File: config.mk
export PLATFORM = asap7
export DESIGN_NAME = exposure_ctrl_fsm
export DESIGN_NICKNAME = d
export VERILOG_FILES = /design/src/rtl/exposure_ctrl_fsm.sv
export SDC_FILE = /design/constraint.sdc
export NUM_CORES = 1
export LEC_CHECK = 0
export ABC_AREA = 0
export BUFFER_PORTS_ARGS = -buffer_cell BUFx4_ASAP7_75t_R
export CORE_UTILIZATION = 45
export CORNER = TC
export CTS_CLUSTER_SIZE = 10
export DETAILED_ROUTE_END_ITERATION = 10
export HOLD_SLACK_MARGIN = 8.0
export PLACE_DENSITY = 0.71
export SYNTH_ARGS = -nofsm -noshare
export SYNTH_HDL_FRONTEND = slang
export SYNTH_SLANG_ARGS = --single-unit
File: constraint.sdc
# times in ps, capacitances in fF
create_clock -name clk -period 220 [get_ports clk]
set_clock_uncertainty 5 [all_clocks]
set_input_delay 44 -clock clk [delete_from_list [all_inputs] [get_ports clk]]
set_output_delay 44 -clock clk [all_outputs]
set_load 0.5 [all_outputs]
File: src/rtl/exposure_ctrl_fsm.sv
// Exposure and readout sequencer for the pixel array: erase, expose for a
// latched and clamped number of cycles, then read row 1 and row 2 through the ADC.
module exposure_ctrl_fsm #(
    parameter logic [4:0] EXP_MIN   = 5'd2,
    parameter logic [4:0] EXP_MAX   = 5'd30,
    parameter logic [7:0] NRE_SETUP = 8'd1,
    parameter logic [7:0] ADC_PULSE = 8'd1,
    parameter logic [7:0] NRE_HOLD  = 8'd1
) (
    input  logic       clk,
    input  logic       reset,
    input  logic       init,
    input  logic [4:0] ex_time,
    output logic       Erase,
    output logic       Expose,
    output logic       NRE_1,
    output logic       NRE_2,
    output logic       ADC,
    output logic       busy,
    output logic       done
);

    typedef enum logic [1:0] {IDLE, EXPOSE, READ1, READ2} state_t;
    typedef enum logic [1:0] {SETUP, PULSE, HOLD} phase_t;

    state_t     state, state_next;
    phase_t     phase, phase_next;
    logic [7:0] step, step_next;
    logic [4:0] exp_cnt, exp_cnt_next;
    logic       done_q, done_next;
    logic [4:0] t_clamped;
    logic [7:0] phase_len;

    always_comb begin
        if (ex_time < EXP_MIN) begin
            t_clamped = EXP_MIN;
        end else if (ex_time > EXP_MAX) begin
            t_clamped = EXP_MAX;
        end else begin
            t_clamped = ex_time;
        end
    end

    always_comb begin
        case (phase)
            SETUP:   phase_len = NRE_SETUP;
            PULSE:   phase_len = ADC_PULSE;
            default: phase_len = NRE_HOLD;
        endcase
    end

    always_ff @(posedge clk or negedge reset) begin
        if (!reset) begin
            state   <= IDLE;
            phase   <= SETUP;
            step    <= 8'd0;
            exp_cnt <= 5'd0;
            done_q  <= 1'b0;
        end else begin
            state   <= state_next;
            phase   <= phase_next;
            step    <= step_next;
            exp_cnt <= exp_cnt_next;
            done_q  <= done_next;
        end
    end

    always_comb begin
        state_next   = state;
        phase_next   = phase;
        step_next    = step;
        exp_cnt_next = exp_cnt;
        done_next    = 1'b0;
        case (state)
            IDLE: begin
                if (init) begin
                    state_next   = EXPOSE;
                    exp_cnt_next = t_clamped;
                    phase_next   = SETUP;
                    step_next    = 8'd0;
                end
            end
            EXPOSE: begin
                // Leave on a count of 1 so the counter never decrements past it.
                if (exp_cnt <= 5'd1) begin
                    state_next   = READ1;
                    phase_next   = SETUP;
                    step_next    = 8'd0;
                    exp_cnt_next = 5'd0;
                end else begin
                    exp_cnt_next = exp_cnt - 5'd1;
                end
            end
            READ1, READ2: begin
                if (step + 8'd1 >= phase_len) begin
                    step_next = 8'd0;
                    case (phase)
                        SETUP: phase_next = PULSE;
                        PULSE: phase_next = HOLD;
                        default: begin
                            phase_next = SETUP;
                            if (state == READ1) begin
                                state_next = READ2;
                            end else begin
                                state_next = IDLE;
                                done_next  = 1'b1;
                            end
                        end
                    endcase
                end else begin
                    step_next = step + 8'd1;
                end
            end
            default: state_next = IDLE;
        endcase
    end

    assign Erase  = (state == IDLE);
    assign Expose = (state == EXPOSE);
    assign NRE_1  = (state != READ1);
    assign NRE_2  = (state != READ2);
    assign ADC    = ((state == READ1) || (state == READ2)) && (phase == PULSE);
    assign busy   = (state != IDLE);
    assign done   = done_q;

endmodule

==> results of run 1 <==
-- per-layer routing --
layer  routed length [microns]  track usage, %
M7                           0               0
M3                          92           11.01
M5                          13           3.854
M2                          71           12.89
M4                          21           2.178
M6                           0               0
-- sequential cells by signal, summed over array words and instances (netlist names) --
signal / count
done: 1
phase: 2
exp_cnt: 5
state: 2
-- stage by stage --
step / util (%) / area, sq um / worst slack [ps] / TNS [ps]
6_report: 74.10 / 14.35 / -18.02 / -127.4
5_1_grt: 74.10 / 14.35 / -23.90 / -202.0
4_1_cts: 70.26 / 13.60 / -17.41 / -110.1
3_5_place_dp: 63.55 / 12.31 / 1.993 / 0
3_3_place_gp: 63.55 / 12.31 / 6.885 / 0
2_1_floorplan: - / 9.725 / 8.385 / 0
-- path summary, 6_finish.rpt --
kind / startpoint / cells past startpoint / end
hold / removal: reset / 2 / phase[0]$_DFFE_PN0P_
max in group asynchronous: reset / 2 / exp_cnt[2]$_DFFE_PN0P_
setup / recovery: state[0]$_DFFE_PN0P_ / 3 / NRE_2
min in group clk: ex_time[2] / 3 / exp_cnt[2]$_DFFE_PN0P_
setup reg to reg: state[1]$_DFFE_PN0P_ / 6 / exp_cnt[2]$_DFFE_PN0P_
hold reg to reg: exp_cnt[4]$_DFFE_PN0P_ / 1 / exp_cnt[4]$_DFFE_PN0P_
-- power breakdown --
group | switching (uW) | internal, uW | total [uW]
registers | 23.7 | 87.6 | 111
logic | 135 | 181 | 316
clock network | 17.3 | 14.0 | 31.3
total | 176 | 283 | 459
-- kinds of logic after synthesis --
| family | after synthesis | share of synthesized area, % |
|---|---|---|
| simple gates | 19 | 20.78 |
| buf+inv | 15 | 10.00 |
| compound gates | 22 | 28.12 |
| other cells | 1 | 0.4688 |
| flops | 10 | 40.62 |
-- cell type report --
| class | instances | area, sq um | share of cell area [%] |
|---|---|---|---|
| Multi-Input combinational cell | 41 | 4.797 | 33.44 |
| Sequential cell | 10 | 3.791 | 26.42 |
| Timing Repair Buffer | 35 | 3.616 | 25.20 |
| Tap cell | 32 | 0.9331 | 6.504 |
| Inverter | 11 | 0.5540 | 3.862 |
| Tie cell | 10 | 0.4374 | 3.049 |
| Clock buffer | 3 | 0.2187 | 1.524 |
-- cell usage in the layout, fill, tap and decap left out, drive strengths merged, types with 2 or more instances in the layout --
cell       synthesis  final
BUF                4     38
INV               11     11
DFFASRHQN         10     10
TIEHI              1     10
NAND2              6      6
OA21               4      4
AO21               4      4
AO32               3      3
OAI21              3      3
OAI22              3      3
AND4               3      3
NOR2               2      2
OR2                2      2
OA211              2      2
AND2               2      2
OR3                2      2
-- timing repair --
| action | in CTS | in global routing |
|---|---|---|
| endpoints found under the hold margin | 10 | 0 |
| gates cloned | 0 | 1 |
| pin swaps | 3 | 6 |
| resized for setup | 15 | 4 |
| setup buffers | 6 | 6 |
| setup endpoints to repair | 6 | 14 |
| hold buffers | 1 | 0 |
-- critical path, stage by stage, from the launching register on --
cell         delay (ps)
DFFASRHQNx1          74
BUFx6f               30
OR2x2                27
BUFx6f               17
==> results.json, run 1 <==
{
  "cts_buffer_depth": 2,
  "cts_tree": "built",
  "relSlewSlack_pct": 82.97,
  "die_h_microns": 6.553,
  "cts-root-buf": "BUFx2",
  "cap_violations": 0,
  "pin_count": 15,
  "yosys-top-cells-area": "DFFASRHQNx1 (41%), NAND2x1 (5.6%), INVx1 (4.7%), OAI22x1 (4.7%), OA21x2 (4.4%)",
  "critPathMaxFanout": 5,
  "worst_slack_ps": -18.02,
  "synth_top_area_share_pct": 40.62,
  "syn-cell-area_sq_um": 9.331,
  "clock.fmax_mhz": 4201,
  "failed_checks": "setup timing",
  "whs_ps": 12.62,
  "rsz0062_at_grt": "yes",
  "peakVddDrop_uv": 9496,
  "stdcell_count": 142,
  "die_x_microns": 6.553,
  "period_share_pct": 108.2,
  "grt_usage_pct": 6.046,
  "setup_viol": 13,
  "yosys_warnings": 1,
  "slew_viol_final": 0,
  "cts_buffers": 3,
  "layout-drive-gt1-share_pct": 53.64,
  "yosys.area.top_type": "DFFASRHQNx1",
  "post_synth.cell_area_avg_sq_um": 0.1393,
  "grt_pass1_wl_microns": 315,
  "drc": 0,
  "synthDistinctLibCells": 27,
  "cp-start-kind": "flip-flop",
  "dp_hpwl_microns": 134.6,
  "synthArstFlopShare_pct": 100.0,
  "num-fill-cells": 104,
  "ys.flop_type": "DFFASRHQNx1",
  "grt.overflow.total": 0,
  "synth_common_cells": "DFFASRHQNx1 (10), INVx1 (10), NAND2x1 (6)",
  "insertion_delay_ps": 39,
  "drt.antenna.violating_nets": 0,
  "wl_per_cell_microns": 1.387,
  "core_area_sq_um": 19.36,
  "synth_seq_cells": 10,
  "outcome": "complete, but fails checks",
  "total_power_uw": 458.7,
  "portBuffers": 14,
  "via_count": 802,
  "hold_viol": 0,
  "rows": 16,
  "wirelength_microns": 197,
  "worstHoldPathType": "in2async",
  "arrival_ps": 189,
  "clk_pin_slew_worst_paths_ps": 18,
  "htree_levels": 1,
  "drtPass1Iterations": 2,
  "syn_inst": 67,
  "seq_area_frac_synth_pct": 40.62,
  "grt_max_degree": 11,
  "critPathCaptureType": "output pin",
  "grt_pass1_vias": 728,
  "drtIter0Drc": 8,
  "tightest_slew_ps": 54.49,
  "cp.required_ps": 171,
  "period_minus_slack_ps": 238.0,
  "placedCellCount": 125,
  "n_antenna_cell": 0,
  "final_nets": 120,
  "routed_via_density": 5.648,
  "start_util_pct": 48.19,
  "power_density_mw_per_mm2": 31970,
  "cts_sinks": 10,
  "r2r_slack_ps": -11,
  "p_leak_uw": 0.01130,
  "criticalPathCategory": "reg2out",
  "die_area_sq_um": 42.94,
  "gp_congestion": 0.4915,
  "syn_to_final_growth_pct": 53.75
}
No activity file was read; power rests on OpenSTA's default activity.
==> run 2: changes to the inputs <==
Settings changed: PLACE_DENSITY 0.71 to 0.78.
==> run 2 against run 1 <==
  * The run still ends with setup timing unresolved
  * Register-to-register slack improved by 13 ps
  * Power is 1.6% lower
  * Core utilization decreased by 1.1 points
  * First-iteration DRC count is 100% lower
  * Die area unchanged
  * Largest cell class unchanged
==> results.json, run 2 (same netlist as run 1, synthesis figures left out) <==
{
  "drtPass1Iterations": 1,
  "top_regs": "exp_cnt x5, phase x2, state x2",
  "p_leak_uw": 0.01089,
  "failed_checks": "setup timing",
  "critPathCaptureType": "output pin",
  "peakVddDrop_uv": 8283,
  "layout_commonest_cell": "BUFx3",
  "slew_viol_final": 0,
  "grt_max_degree": 11,
  "rr_endpoint": "exp_cnt[0]$_DFFE_PN0P_",
  "die_x_microns": 6.553,
  "wirelength_microns": 191,
  "gp_congestion": 0.5201,
  "die_h_microns": 6.553,
  "setup_viol": 6,
  "period_minus_slack_ps": 239.2,
  "critPathMaxFanout": 4,
  "layout-drive-gt1-share_pct": 52.78,
  "via_count": 791,
  "worstHoldPathType": "in2async",
  "routed_via_density": 5.650,
  "grt_pass1_wl_microns": 328,
  "period_share_pct": 108.7,
  "final_nets": 118,
  "core_area_sq_um": 19.36,
  "cts_tree": "built",
  "top_register": "exp_cnt",
  "hold_viol": 0,
  "power_density_mw_per_mm2": 31950,
  "syn_to_final_growth_pct": 51.41,
  "tightest_slew_ps": 55.03,
  "largest_register_ffs": 5,
  "wl_per_cell_microns": 1.364,
  "pin_count": 15,
  "grt_pass1_vias": 753,
  "dp_hpwl_microns": 133.5,
  "seqCellArea_sq_um": 3.791,
  "outcome": "complete, but fails checks",
  "relSlewSlack_pct": 82.80,
  "portBuffers": 14,
  "drt.antenna.violating_nets": 0,
  "m4_usage_pct": 2.871,
  "r2r_slack_ps": 2,
  "cts-root-buf": "BUFx2",
  "cp-start-kind": "flip-flop",
  "worst_slack_ps": -19.21,
  "cp.required_ps": 171,
  "busiest_layer": "M2",
  "grt.overflow.total": 0,
  "drtIter0Drc": 0,
  "layout_common_cells": "BUFx3 (15), DFFASRHQNx1 (10), TIEHIx1 (10), INVx1 (9), BUFx4 (8)",
  "num-fill-cells": 100,
  "insertion_delay_ps": 39,
  "grt_usage_pct": 6.251,
  "use_m3_pct": 11.84,
  "rsz0062_at_grt": "yes",
  "use_m2_pct": 12.94,
  "multi_input_area_sq_um": 4.739,
  "cts_buffers": 3,
  "start_util_pct": 48.19,
  "arrival_ps": 190,
  "drc": 0,
  "rows": 16,
  "criticalPathCategory": "reg2out",
  "ff2ff_path_depth": 7,
  "clk_pin_slew_worst_paths_ps": 18,
  "n_antenna_cell": 0,
  "dp_slack_ps": 6.052,
  "cap_violations": 0,
  "regToRegStartpoint": "state[1]$_DFFE_PN0P_",
  "die_area_sq_um": 42.94,
  "final_util_pct": 72.97,
  "cts_buffer_depth": 2,
  "htree_levels": 1,
  "clock.fmax_mhz": 4180,
  "cts_sinks": 10
}
run 2: changes by cell type in the layout (fill, tap and decap cells not counted):
cell    before  now
AND2x4       1    0
BUFx3       16   15
AND2x2       1    2
BUFx2        5    4
run 2: worst max-delay path: stages (launching register included):
cell and delay [ps]:
DFFASRHQNx1 72, BUFx3 32, OR2x2 28, BUFx6f 18
run 2: worst max path at each step:
stage | start | end | slack, ps
final | state[0]$_DFFE_PN0P_ | NRE_2 | -19
after global routing | state[0]$_DFFE_PN0P_ | NRE_2 | -26
after CTS | state[0]$_DFFE_PN0P_ | NRE_2 | -17
after detailed placement | state[0]$_DFFE_PN0P_ | exp_cnt[0]$_DFFE_PN0P_ | 6
after global placement | state[0]$_DFFE_PN0P_ | exp_cnt[0]$_DFFE_PN0P_ | 10
after floorplan | state[0]$_DFFE_PN0P_ | exp_cnt[2]$_DFFE_PN0P_ | 8
run 2: layout make-up:
class / count / share of cell area, %
clock buffer: 3 / 1.548
inverter: 11 / 3.922
multi-input combinational: 41 / 33.54
sequential: 10 / 26.83
tap: 32 / 6.605
tie: 10 / 3.096
timing repair buffer: 33 / 24.46
run 2: routing by layer:
| metal | wire, microns | vias to the layer above | part of all wire (%) |
|---|---|---|---|
| M1 | - | 302 | - |
| M2 | 70 | 439 | 37 |
| M3 | 91 | 39 | 48 |
| M4 | 21 | 11 | 11 |
| M5 | 8 | 0 | 4.2 |
| M6 | 0 | 0 | 0 |
| M7 | 0 | - | 0 |
run 2: power breakdown:
group	switching (uW)	total [uW]	internal [uW]
logic	135	311	176
clock network	17.0	31.0	14.0
registers	21.8	109	87.6
total	174	451	278
run 2: what timing repair did:
action	CTS	global route
pin swaps	4	3
endpoints found under the hold margin	10	0
setup endpoints to repair	6	10
cloned	0	0
setup buffers	8	2
hold buffers	1	0
gates resized for setup	16	2
run 2: per-stage QoR:
stage               TNS [ps]  hold slack, ps  total power (uW)  std cells  instance area (sq um)
finish                -79.39           12.60             451.5        140                  14.13
CTS                   -79.49           13.06             444.8        139                  14.04
global route          -138.8           10.17             468.4        140                  14.13
floorplan                  0           17.84             285.4         76                  9.725
global placement           0           42.32             348.7        127                  12.48
detailed placement         0           42.78             351.7        127                  12.48
==> run 3: changes to the inputs <==
Settings changed: CORE_UTILIZATION 45 to 47, PLACE_DENSITY 0.78 to 0.81, REMOVE_ABC_BUFFERS set to 1.
==> run 3 against run 2 <==
  * Sequential share of layout area decreased by 0.75 points
  * Sequential cell count unchanged
  * Core utilization increased by 3.0 points
  * Routed wire length increased by 12%
  * The flow still finishes with violations (setup timing)
  * Register-to-register slack got worse by 15 ps
==> results.json, run 3 (same netlist as run 1, synthesis figures left out) <==
{
  "outcome": "complete, but fails checks",
  "failed_checks": "setup timing",
  "top_register": "exp_cnt",
  "peakVddDrop_uv": 8550,
  "layout-drive-gt1-share_pct": 54.55,
  "drtPass1Iterations": 2,
  "grt_usage_pct": 6.503,
  "clk_pin_slew_worst_paths_ps": 18,
  "core_area_sq_um": 19.13,
  "gp_congestion": 0.5353,
  "drtIter0Drc": 11,
  "tightest_slew_ps": 56.16,
  "pin_count": 15,
  "grt_pass1_vias": 751,
  "critPathMaxFanout": 3,
  "wl_per_cell_microns": 1.500,
  "portBuffers": 14,
  "largest_register_ffs": 5,
  "grt_pass1_wl_microns": 341,
  "top_regs": "exp_cnt x5, phase x2, state x2",
  "m3_length_microns": 108,
  "routed_via_density": 5.761,
  "grt_max_degree": 11,
  "cap_violations": 0,
  "wl_m2_microns": 67,
  "cts_buffers": 3,
  "criticalPathCategory": "reg2out",
  "num-fill-cells": 84,
  "dp_hpwl_microns": 144.6,
  "critPathCaptureType": "output pin",
  "rr_endpoint": "exp_cnt[1]$_DFFE_PN0P_",
  "cts-root-buf": "BUFx2",
  "crit_path_start": "state[1]$_DFFE_PN0P_",
  "rsz0062_at_grt": "yes",
  "setup_viol": 13,
  "period_minus_slack_ps": 243.6,
  "final_nets": 120,
  "insertion_delay_ps": 39,
  "arrival_ps": 195,
  "cpMaxStageDelayCell": "DFFASRHQNx1",
  "crit_cells": 5,
  "multi_input_area_sq_um": 4.797,
  "layout_common_cells": "BUFx3 (15), DFFASRHQNx1 (10), TIEHIx1 (10), BUFx6f (10)",
  "worstHoldPathType": "in2async",
  "path_delay_family": "flip-flops",
  "die_h_microns": 6.455,
  "power_density_mw_per_mm2": 32720,
  "regToRegStartpoint": "state[1]$_DFFE_PN0P_",
  "crit_end": "ADC",
  "dp_slack_ps": 4.302,
  "die_x_microns": 6.455,
  "drt.antenna.violating_nets": 0,
  "die_area_sq_um": 41.67,
  "wl_m4_microns": 29,
  "slowest_delay_ps": 71,
  "ff2ff_path_depth": 7,
  "worst_slack_ps": -23.60,
  "period_share_pct": 110.7,
  "p_leak_uw": 0.01166,
  "slew_viol_final": 0,
  "seqCellArea_sq_um": 3.791,
  "grt.overflow.total": 0,
  "wirelength_microns": 213,
  "cp.required_ps": 171,
  "cts_buffer_depth": 2,
  "syn_to_final_growth_pct": 55.79,
  "r2r_slack_ps": -13,
  "hold_viol": 0,
  "highest_layer": "M5",
  "drc": 0,
  "via_count": 818,
  "path_cells": "BUFx6f > INVx5 > NAND2x2 > NOR2x1 > BUFx4f",
  "n_antenna_cell": 0,
  "total_power_uw": 475.7,
  "placedCellCount": 128,
  "clock.fmax_mhz": 4105,
  "worst-path-buf-inv": 3,
  "htree_levels": 1,
  "layout_commonest_cell": "BUFx3",
  "cp-start-kind": "flip-flop",
  "stdcell_count": 142,
  "cts_tree": "built",
  "relSlewSlack_pct": 82.45,
  "cts_sinks": 10,
  "rows": 16,
  "start_util_pct": 48.78
}
## run 3: cell types whose count changed in the layout (fill, tap and decap cells not counted), sizes merged
cell,change
BUF,+2
## run 3: through the flow
stage | instance area, sq um | hold slack, ps | util, % | TNS [ps]
3_3_place_gp | 12.63 | 42.41 | 66.01 | 0
5_1_grt | 14.54 | 11.26 | 75.99 | -232.4
2_1_floorplan | 9.331 | 17.84 | - | -86.69
4_1_cts | 13.82 | 12.81 | 72.26 | -141.5
3_5_place_dp | 12.63 | 42.57 | 66.01 | 0
6_report | 14.54 | 13.04 | 75.99 | -169.0
## run 3: final cells by class
type,count,area share [%]
multi-input combinational,41,33.00
sequential,10,26.08
timing repair buffer,35,25.98
tap,32,6.419
inverter,11,4.012
tie,10,3.009
clock buffer,3,1.505
## run 3: report_power, final
part	total, uW	internal (uW)	switching, uW
Sequential	112	87.6	24.5
Combinational	333	191	141
Clock	31.1	14.0	17.0
## run 3: what timing repair did
item	in CTS	in global routing
pin swaps	4	4
gates resized for setup	15	8
setup endpoints to repair	8	12
hold endpoints to repair	10	0
hold buffers	1	0
setup buffers	5	5
## run 3: how the worst min path moves through the flow
stage,from,endpoint,slack (ps)
after floorplan,reset,done$_DFF_PN0_,18
after global placement,reset,exp_cnt[2]$_DFFE_PN0P_,42
after detailed placement,reset,exp_cnt[2]$_DFFE_PN0P_,43
after CTS,reset,done$_DFF_PN0_,13
after global routing,reset,done$_DFF_PN0_,11
final,reset,exp_cnt[2]$_DFFE_PN0P_,13
## run 3: routing by layer
metal  vias up  global-route usage [%]
M7           -                       0
M6           0                       0
M5           0                   3.416
M4           8                   2.828
M3          62                   12.86
M2         442                   12.86
M1         306                       -
